===== src/rtl/lsu_mod.sv =====
// Load/store unit: one request/acknowledge data-memory transaction per LOAD/STORE, with byte-lane steering and load extension.
// Optional macro LSU_MISALIGN_TRAP_EN: misaligned half/word ops complete at once with `misalign` instead of touching memory.
module lsu_mod #(
    parameter int ADDR_W = 32
) (
    input  logic              clk,
    input  logic              rst_n,
    input  logic              valid,
    input  logic              is_store,
    input  logic [2:0]        funct3,
    input  logic [ADDR_W-1:0] addr,
    input  logic [31:0]       wdata,
    output logic              ready,
    output logic              done,
    output logic [31:0]       ld_data,
    output logic              misalign,
    output logic              dmem_req,
    output logic              dmem_we,
    output logic [ADDR_W-1:0] dmem_addr,
    output logic [3:0]        dmem_be,
    output logic [31:0]       dmem_wdata,
    input  logic              dmem_ack,
    input  logic [31:0]       dmem_rdata
);

    typedef enum logic [1:0] {
        IDLE = 2'd0,
        REQ  = 2'd1,
        DONE = 2'd2
    } state_t;

    state_t              state_q;
    logic                isStore_q;
    logic [2:0]          funct3_q;
    logic [1:0]          off_q;
    logic                done_q;
    logic                misalign_q;
    logic [31:0]         ldData_q;
    logic                dmemReq_q;
    logic                dmemWe_q;
    logic [ADDR_W-1:0]   dmemAddr_q;
    logic [3:0]          dmemBe_q;
    logic [31:0]         dmemWdata_q;

    logic                isByte;
    logic                isHalf;
    logic [1:0]          off_d;
    logic [3:0]          be_d;
    logic [31:0]         wdata_d;
    logic                trap_d;
    logic [7:0]          byteSel;
    logic [15:0]         halfSel;
    logic [31:0]         ldExt;

    // funct3[1:0] alone gives the access width for loads and stores; 11 falls through to word.
    always_comb begin
        isByte  = (funct3[1:0] == 2'b00);
        isHalf  = (funct3[1:0] == 2'b01);
        off_d   = 2'b00;
        be_d    = 4'b1111;
        wdata_d = wdata;
        if (isByte) begin
            off_d   = addr[1:0];
            be_d    = 4'b0001 << addr[1:0];
            wdata_d = {4{wdata[7:0]}};
        end else if (isHalf) begin
            off_d   = {addr[1], 1'b0};
            be_d    = addr[1] ? 4'b1100 : 4'b0011;
            wdata_d = {2{wdata[15:0]}};
        end
    end

`ifdef LSU_MISALIGN_TRAP_EN
    assign trap_d = (isHalf && addr[0]) || (!isByte && !isHalf && (addr[1:0] != 2'b00));
`else
    assign trap_d = 1'b0;
`endif

    always_comb begin
        case (off_q)
            2'd1:    byteSel = dmem_rdata[15:8];
            2'd2:    byteSel = dmem_rdata[23:16];
            2'd3:    byteSel = dmem_rdata[31:24];
            default: byteSel = dmem_rdata[7:0];
        endcase
        halfSel = off_q[1] ? dmem_rdata[31:16] : dmem_rdata[15:0];
        case (funct3_q[1:0])
            2'b00:   ldExt = funct3_q[2] ? {24'b0, byteSel} : {{24{byteSel[7]}}, byteSel};
            2'b01:   ldExt = funct3_q[2] ? {16'b0, halfSel} : {{16{halfSel[15]}}, halfSel};
            default: ldExt = dmem_rdata;
        endcase
    end

    always_ff @(posedge clk) begin
        if (!rst_n) begin
            state_q     <= IDLE;
            isStore_q   <= 1'b0;
            funct3_q    <= 3'b000;
            off_q       <= 2'b00;
            done_q      <= 1'b0;
            misalign_q  <= 1'b0;
            ldData_q    <= 32'b0;
            dmemReq_q   <= 1'b0;
            dmemWe_q    <= 1'b0;
            dmemAddr_q  <= '0;
            dmemBe_q    <= 4'b0000;
            dmemWdata_q <= 32'b0;
        end else begin
            case (state_q)
                IDLE: begin
                    done_q     <= 1'b0;
                    misalign_q <= 1'b0;
                    ldData_q   <= 32'b0;
                    if (valid) begin
                        if (trap_d) begin
                            // Trapped op never reaches memory; ld_data stays 0.
                            state_q    <= DONE;
                            done_q     <= 1'b1;
                            misalign_q <= 1'b1;
                        end else begin
                            state_q     <= REQ;
                            isStore_q   <= is_store;
                            funct3_q    <= funct3;
                            off_q       <= off_d;
                            dmemReq_q   <= 1'b1;
                            dmemWe_q    <= is_store;
                            dmemAddr_q  <= {addr[ADDR_W-1:2], 2'b00};
                            dmemBe_q    <= be_d;
                            dmemWdata_q <= wdata_d;
                        end
                    end
                end
                REQ: begin
                    if (dmem_ack) begin
                        state_q   <= DONE;
                        dmemReq_q <= 1'b0;
                        dmemWe_q  <= 1'b0;
                        done_q    <= 1'b1;
                        ldData_q  <= isStore_q ? 32'b0 : ldExt;
                    end
                end
                DONE: begin
                    state_q    <= IDLE;
                    done_q     <= 1'b0;
                    misalign_q <= 1'b0;
                    ldData_q   <= 32'b0;
                end
                default: begin
                    state_q <= IDLE;
                end
            endcase
        end
    end

    assign ready      = (state_q == IDLE);
    assign done       = done_q;
    assign misalign   = misalign_q;
    assign ld_data    = ldData_q;
    assign dmem_req   = dmemReq_q;
    assign dmem_we    = dmemWe_q;
    assign dmem_addr  = dmemAddr_q;
    assign dmem_be    = dmemBe_q;
    assign dmem_wdata = dmemWdata_q;

endmodule


===== config.mk =====
export PLATFORM = asap7
export DESIGN_NAME = lsu_mod
export DESIGN_NICKNAME = d
export VERILOG_FILES = /design/src/rtl/lsu_mod.sv
export SDC_FILE = /design/constraint.sdc
export NUM_CORES = 1
export LEC_CHECK = 0
export ABC_AREA = 1
export BUFFER_PORTS_ARGS = -buffer_cell BUFx2_ASAP7_75t_R
export CORE_MARGIN = 1.5
export CORE_UTILIZATION = 53
export CORNER = BC
export CTS_CLUSTER_DIAMETER = 50
export DETAILED_ROUTE_END_ITERATION = 7
export PLACE_DENSITY_LB_ADDON = 0.25
export SLEW_MARGIN = 20
export SYNTH_ARGS = -nofsm -noshare
export SYNTH_HDL_FRONTEND = slang
export SYNTH_SLANG_ARGS = --single-unit

===== constraint.sdc =====
# times in ps, capacitances in fF
create_clock -name clk -period 244 [get_ports clk]
set_input_delay 12.2 -clock clk [delete_from_list [all_inputs] [get_ports clk]]
set_output_delay 12.2 -clock clk [all_outputs]
set_load 5 [all_outputs]

# Word-level counts from Yosys, hierarchy flattened
# Cells that the tools add are included.
# totals
register_bits	109
# classes
n_eq_ne	9
n_shift	1
muxes	25
reduce_logical	10
# op_table
cell	n
2-to-1 mux 32 bit	6
one-hot mux 32 bit (2 select lines)	2
one-hot mux 8 bit (3 select lines)	1
2-to-1 mux 16 bit	1
2-to-1 mux 4 bit	3
== test 2 x 1 -> 1 bit, second input constant	4
2-to-1 mux 2 bit	4
== test 2 bit, second input constant	3
zero test 2 bit	3
one-hot mux 1 bit (2 select lines)	3
AND reduction 2 bit	3
2-to-1 mux 1 bit	4
!= test 2 bit, second input constant	2
one-hot mux 2 bit (2 select lines)	1
nonzero test 2 bit	2
left shift 1 x 2 -> 4 bit, first input constant	1
AND reduction 3 bit	1
OR reduction 2 bit	1

# Depth between registers and ports, before layout
# Gate-level depths: netlist of run 1.
# depth
depth_word	7
mapped_depth	9
ltp_nobuf	8

# Worst setup path before layout of run 1
# Ideal clock, no wire load.
# synth_path
path_type	register to register
start	register off_q[1]
end	register ldData_q[31] (netlist: ld_data[31])
setup_time_ps	15.4
arrival_time_ps	169.4
required_time_ps	228.6
slack_ps	59.3
stages_incl_launch_ff	9
path_buffers	1
period_less_slack_ps	184.7
path_cell_list	DFFHQNx1 INVx3 NAND2x2 NAND2x1 OR3x1 NAND2x2 BUFx12f OAI21x1 AOI21x1
# synth_between
elab_chain_cells	7
# synth_rtl
element	line	rtl
from (decl)	35	logic [1:0] off_q;
from (signal assigned)	99	off_q <= 2'b00;
from (signal assigned)	124	off_q <= off_d;
== test 2 bit / == test 2 x 1 -> 1 bit (equally long branches)	80	case (off_q)
one-hot mux 8 bit (3 select lines)	80	
2-to-1 mux 32 bit	88	2'b00: ldExt = funct3_q[2] ? {24'b0, byteSel} : {{24{byteSel[7]}}, byteSel};
one-hot mux 32 bit (2 select lines) (*)	87	case (funct3_q[1:0])
2-to-1 mux 32 bit (*)	139	ldData_q <= isStore_q ? 32'b0 : ldExt;
2-to-1 mux 32 bit (*)	134	if (dmem_ack) begin
one-hot mux 32 bit (2 select lines) (*)	109	case (state_q)
to (signal assigned)	139	
to (decl)	38	logic [31:0] ldData_q;
# Mark *: on every way between the ends. The rest lies on a longest branch, timed or not. The select of a mux whose other input is x is not followed.
# A chain may end at the register's enable or synchronous reset.

# Final worst setup path of run 1
# layout_path
start	register state_q[0]
end	register dmemWdata_q[21] (netlist: dmem_wdata[21])
# layout_between
elab_chain_cells	2
# layout_rtl
element	line	rtl
from (decl)	32	state_t state_q;
from (signal assigned)	96	state_q <= IDLE;
from (signal assigned)	117	state_q <= DONE;
from (signal assigned)	121	state_q <= REQ;
zero test 2 bit	109	
AND reduction 2 bit (no source line)	--	
to (signal assigned)	129	dmemWdata_q <= wdata_d;
to (decl)	43	logic [31:0] dmemWdata_q;
# Every way passes these cells.

==> flow_metrics.py, run 1 <==
metrics = {
    "sta": {
        "period_share_pct": 90.6,
        "grt_setup_unrepaired": "no",
        "timing.final.setup_violations": 0,
        "slew_violations": 0,
        "timing.clock.skew_ps": 3.41,
        "fin_tns_setup_ps": 0,
        "min_period_ps": 221,
        "finalWorstSetupSlack_ps": 23.0,
        "final_hold_viol_count": 0,
        "clock.fmax_mhz": 4520,
        "tightestPinTransition_ps": 119,
        "slew-limit-headroom_pct": 62.7,
    },
    "synth": {
        "yosysSeqAreaShare_pct": 38.0,
        "yosys.cell_types.count": 30,
        "synth_top_area_share_pct": 38.0,
        "netlist_instances": 673,
        "synth_top_cell_by_area": "DFFHQNx1",
        "synth.ff_latch_count": 109,
        "postSynthAreaPerCell_um2": 0.124,
        "netlist_top_cells_area": "DFFHQNx1, OA21x2, NAND2x1",
        "post_synth_instance_area_um2": 83.6,
        "synth_warnings": 1,
    },
    "power_and_ir_drop": {
        "p_leak_nw": 69.3,
        "netSwitchingFraction_pct": 33.6,
        "power.density_nw_per_um2": 14500,
        "share_of_total_power_in_the_clock_network_pct": 21.4,
        "power.sequential.fraction_pct": 44.3,
        "comb_power_share_pct": 34.2,
        "power_switching_mw": 0.572,
        "finalPower_mw": 1.70,
        "max-vdd-ir-drop_uv": 4900,
        "internal_power_mw": 1.13,
    },
    "floorplan": {
        "floorplan_die_area_um2": 242,
        "chip_width_um": 15.6,
        "rows": 46,
        "core_area_um2": 156,
        "die_ht_um": 15.6,
        "initial_core_util_pct": 53.7,
        "io_pins": 209,
    },
    "detailed_routing": {
        "route.detailed.drc": 0,
        "wl_um": 2420,
        "drt_pass1_iterations": 4,
        "routed-via-count": 7690,
        "routedWlPerCell_um": 2.02,
        "via_per_inst": 6.42,
        "ant_nets": 0,
        "drt_iter0_markers": 89,
    },
    "critical_path": {
        "cp.required_ps": 288,
        "type_of_the_worst_setup_path": "flop to flop",
        "maximum_net_fanout_on_the_critical_path": 21,
        "reg2reg_from": "state_q[0]",
        "critical_path_arrival_ps": 265,
        "r2r-end": "dmem_wdata[21]",
        "timing.reg2reg.worst_path_depth": 7,
        "setup.worst_path.start_class": "flop",
        "critical_path.endpoint_type": "flop",
        "crit_start": "state_q[0]",
        "ff2ff_setup_slack_ps": 23,
    },
    "cells_and_area": {
        "fin_nets": 1204,
        "flow.area_growth_from_synthesis_pct": 40.5,
        "finish.utilization_pct": 75.5,
        "finish.cell_count_without_fillers": 1197,
        "ratio_of_cells_with_drive_above_1_in_the_final_layout_pct": 54.9,
        "antenna_cells_inserted": 0,
    },
    "global_route": {
        "global_route_wire_length_before_repair_um": 3640,
        "grt_start_max_net_pins": 57,
        "grt_usage_pct": 11.6,
        "grt_pass1_vias": 7283,
        "overflow": 0,
    },
    "flow_run": {
        "drv.max_cap_violation_count": 0,
    },
    "cts": {
        "worst_skew_pair_later_pin_latency_ps": 50,
        "cts-root-buf": "BUFx4",
        "clk_pin_slew_worst_paths_ps": 23,
        "clock_sinks": 109,
        "cts_made_buffers": 9,
        "h-tree-depth": 3,
        "post_cts.resized_instances": 0,
        "post_cts.repair.setup_buffers": 0,
        "clock_tree.buffer_depth": 2,
        "cts_tree": "done",
    },
    "placed_design": {
        "routabilityCongestion": 0.568,
        "place_inst": 938,
        "io_buffer_count": 205,
        "place_hpwl_um": 1540,
        "dp_worst_setup_slack_ps": 36.5,
    },
    "min_path": {
        "hp-class": "primary input to flop",
        "min-delay-start": "dmem_rdata[8]",
        "whs_path_depth": 5,
        "min_delay_worst_endpoint": "ld_data[8]",
    },
    "status": {
        "status": "complete, no violations",
    },
}
## per-stage QoR
step	hold slack, ps	area [um^2]
finish	0.968	118
global route	-0.295	118
CTS	-12.2	114
detailed placement	29.4	98.2
global placement	29.2	98.2
floorplan	17.7	83.7
## critical path: stages (launching register included)
cell      delay (ps)
DFFHQNx1          53
AND3x1            51
INVx2             13
BUFx3             28
AO21x1            22
BUFx2             14
AOI21x1            8
BUFx2             16
## flip-flops by register name, summed over array words and instances (netlist names)
name,flops
state_q,2
dmem_we,1
done,1
off_q,2
dmem_be,4
dmem_wdata,32
dmem_addr,30
funct3_q,3
dmem_req,1
ld_data,32
isStore_q,1
## power by group through the flow
stage / combinational, mW / sequential, mW / clock (mW)
2_1_floorplan: 0.372 / 0.775 / 0
3_3_place_gp: 0.471 / 0.778 / 0
3_5_place_dp: 0.475 / 0.779 / 0
4_1_cts: 0.555 / 0.753 / 0.361
5_1_grt: 0.602 / 0.756 / 0.379
6_report: 0.582 / 0.754 / 0.364
## layer usage
| layer | vias to the layer above | track usage [%] | wire [um] |
|---|---|---|---|
| M4 | 128 | 4.27 | 269 |
| M7 | - | 0 | 0 |
| M6 | 0 | 0 | 0 |
| M5 | 0 | 4.14 | 123 |
| M1 | 3005 | - | - |
| M2 | 3989 | 23.6 | 831 |
| M3 | 568 | 24.1 | 1190 |
## worst max-delay path by stage
stage / end / slack [ps] / cells after the start
floorplan: ld_data[31] / 59 / 8
global placement: ld_data[6] / 40 / 7
detailed placement: funct3_q[0] / 36 / 5
CTS: dmem_wdata[19] / 27 / 7
global route: dmem_wdata[21] / 16 / 7
finish: dmem_wdata[21] / 23 / 7
## synthesized netlist by cell type
master and instances:
INVx2 3, AO21x1 33, OR2x4 1, OAI21x1 34
AOI221x1 16, OAI22x1 3, BUFx4f 2, TIELOx1 1
BUFx6f 2, NAND3x2 1, NOR2x2 1, INVx1 129
DFFHQNx1 109, BUFx16f 1, OR3x1 2, OA21x2 91
NAND3x1 1, BUFx12f 4, AOI22x1 9, NAND2x1 73
INVx3 1, BUFx2 37, AOI21x1 45, OA221x2 5
AND3x1 4, AND2x2 17, NAND2x2 2, OA211x2 8
BUFx8 1, NOR2x1 37
## logic make-up (layout without fill, tap and decap cells)
| logic type | after synthesis | in the layout | share of synthesized area (%) |
|---|---|---|---|
| buffers and inverters | 180 | 610 | 12.7 |
| other | 1 | 3 | 0.0523 |
| and+or+nand+nor | 139 | 139 | 15.1 |
| AOI/OAI and AO/OA | 244 | 244 | 34.1 |
| DFF | 109 | 109 | 38.0 |
## layout make-up
type	count	area, um^2
clock inverter	2	0.190
sequential	109	31.8
tap	92	2.68
tie	3	0.131
timing repair buffer	461	34.3
inverter	133	5.89
fill	687	38.1
clock buffer	14	1.41
multi-input combinational	383	41.1
## cell usage in the layout (no fill, tap or decap), drive strengths merged, types with 17 or more instances in the layout
cell type,count
OAI21,34
NOR2,38
AOI21,45
BUF,475
INV,135
NAND2,75
DFFHQN,109
AND2,17
AO21,33
OA21,91
## repair_timing
| item | 4_1_cts | 5_1_grt |
|---|---|---|
| hold buffers | 192 | 51 |
| endpoints found under the setup margin | 0 | 0 |
| hold endpoints to repair | 105 | 40 |
Power figures use the tool's default switching activity.
==> run 2, diff against run 1 <==
--- a/config.mk
+++ b/config.mk
@@ -15,2 +15,3 @@
 export PLACE_DENSITY_LB_ADDON = 0.25
+export SETUP_SLACK_MARGIN = 20.0
 export SLEW_MARGIN = 20
==> constraint.sdc (replaced) <==
# times in ps, capacitances in fF
create_clock -name clk -period 244 [get_ports clk]
set_input_delay 48.8 -clock clk [delete_from_list [all_inputs] [get_ports clk]]
set_output_delay 48.8 -clock clk [all_outputs]
set_load 5 [all_outputs]
==> run 2 against run 1 <==
  * Clock power rose by 2%
  * Global-route usage fell by 1.8 points
  * Final area fell by 15%
  * Total power fell by 5.8%
  * Non-clock buffer count fell by 241
  * Clock skew rose by 0.11 ps
  * Via count fell by 17%
  * First-iteration DRC count rose by 52%
  * Count of clock-buffer cells in the layout fell by 1
  * Sequential power barely moved
  * Flip-flop and latch count did not move
  * Largest power group unchanged
==> flow_metrics.py, run 2 (same netlist as run 1, synthesis figures left out) <==
metrics = {
    "cells_and_area": {
        "layout_common_cells": "BUFx2, INVx1, DFFHQNx1, OA21x2, NAND2x1",
        "final_cell_area_um2": 100,
        "flow.area_growth_from_synthesis_pct": 19.7,
        "finish.utilization_pct": 64.3,
        "nFillCells": 901,
        "ratio_of_cells_with_drive_above_1_in_the_final_layout_pct": 42.3,
        "antenna_cells_inserted": 0,
        "fin_nets": 963,
        "leading_cell_type_in_the_layout_fill_and_taps_excluded": "BUFx2",
    },
    "critical_path": {
        "setup.worst_path.start_class": "flop",
        "crit_chain": "AND2x2 > BUFx2",
        "critical_path_arrival_ps": 165,
        "type_of_the_worst_setup_path": "flop to primary output",
        "cp.required_ps": 195,
        "critical_path.endpoint_type": "primary output",
        "cpLargestDelayFamily": "flip-flops",
        "maximum_net_fanout_on_the_critical_path": 13,
        "worst_path_max_delay_cell": "DFFHQNx1",
        "critical-path-max-stage-delay_ps": 53,
        "worst-path-buf-inv": 1,
    },
    "cts": {
        "worst_skew_pair_later_pin_latency_ps": 49,
        "clock_tree.buffer_depth": 2,
        "post_cts.repair.setup_buffers": 0,
        "clock_sinks": 109,
        "cts-root-buf": "BUFx4",
        "h-tree-depth": 3,
        "clk_pin_slew_worst_paths_ps": 25,
        "cts_tree": "done",
        "cts_made_buffers": 9,
        "cts_hold_buf": 0,
        "post_cts.resized_instances": 0,
    },
    "detailed_routing": {
        "drt_iter0_markers": 135,
        "drt_pass1_iterations": 4,
        "routed-via-count": 6356,
        "via_per_inst": 6.66,
        "routedWlPerCell_um": 2.06,
        "route.detailed.drc": 0,
        "wl_um": 1970,
        "ant_nets": 0,
    },
    "global_route": {
        "grt_pass1_vias": 6200,
        "grt_util_m4_pct": 5.14,
        "grt_usage_pct": 9.78,
        "grt_start_max_net_pins": 60,
        "global_route.peak_usage_layer": "M2",
        "overflow": 0,
        "global_route_wire_length_before_repair_um": 3090,
        "grt_use_m3_pct": 18.4,
        "grt_util_m2_pct": 20.3,
    },
    "floorplan": {
        "core_area_um2": 156,
        "chip_width_um": 15.6,
        "die_ht_um": 15.6,
        "io_pins": 209,
        "floorplan_die_area_um2": 242,
        "rows": 46,
        "initial_core_util_pct": 53.7,
    },
    "sta": {
        "timing.final.setup_violations": 0,
        "clock.fmax_mhz": 4670,
        "fin_tns_setup_ps": 0,
        "period_share_pct": 87.8,
        "grt_setup_unrepaired": "no",
        "tightestPinTransition_ps": 101,
        "timing.clock.skew_ps": 3.52,
        "slew_violations": 0,
        "min_period_ps": 214,
        "final_hold_viol_count": 0,
        "slew-limit-headroom_pct": 68.4,
        "finalWorstSetupSlack_ps": 29.8,
    },
    "placed_design": {
        "routabilityCongestion": 0.576,
        "dp_worst_setup_slack_ps": 36.6,
        "post_dp_cell_area_um2": 98.5,
        "io_buffer_count": 205,
        "place_hpwl_um": 1540,
    },
    "status": {
        "status": "complete, no violations",
    },
    "min_path": {
        "hp-class": "primary input to flop",
    },
    "power_and_ir_drop": {
        "p_leak_nw": 58.2,
        "power.density_nw_per_um2": 16000,
        "max-vdd-ir-drop_uv": 4490,
    },
    "flow_run": {
        "drv.max_cap_violation_count": 0,
    },
}
[run 2: through the flow]
| stage | cells | power, mW | hold slack (ps) |
|---|---|---|---|
| global route | 955 | 1.64 | 7.27 |
| global placement | 940 | 1.25 | 42.4 |
| floorplan | 675 | 1.15 | 40.5 |
| finish | 955 | 1.60 | 10.9 |
| detailed placement | 940 | 1.26 | 41.8 |
| CTS | 955 | 1.61 | 9.18 |
[run 2: power breakdown]
| group | internal (mW) | switching (mW) |
|---|---|---|
| clock network | 0.148 | 0.224 |
| registers | 0.730 | 0.0228 |
| logic | 0.191 | 0.286 |
[run 2: worst reg2reg max path, stage delays in order (launching register included)]
cell and delay, ps:
DFFHQNx1 52, INVx3 13, BUFx3 31, NAND2x1 41, OAI22x1 16, AND2x2 18, OR3x1 22, AOI21x1 9
[run 2: area by class of cell]
cell class | count | area, um^2 | area share (%)
Multi-Input combinational cell | 383 | 41.1 | 41.1
Sequential cell | 109 | 31.8 | 31.7
Timing Repair Buffer | 220 | 16.8 | 16.8
Inverter | 133 | 5.89 | 5.88
Tap cell | 92 | 2.68 | 2.68
Clock buffer | 13 | 1.46 | 1.46
Clock inverter | 2 | 0.190 | 0.189
Tie cell | 3 | 0.131 | 0.131
[run 2: metal layers]
metal | vias to the layer above | wire [um]
M1 | 2522 | -
M2 | 3274 | 708
M3 | 440 | 883
M4 | 120 | 248
M5 | 0 | 127
M6 | 0 | 0
M7 | - | 0
[run 2: final timing paths]
kind,startpoint,end,slack [ps],cells after the start
worst min register to register,dmem_wdata[12],dmem_wdata[12],43,1
worst min-delay path,addr[10],dmem_addr[10],11,2
worst max-delay path,state_q[0],ready,30,2
worst max register to register,off_q[1],ld_data[6],32,7
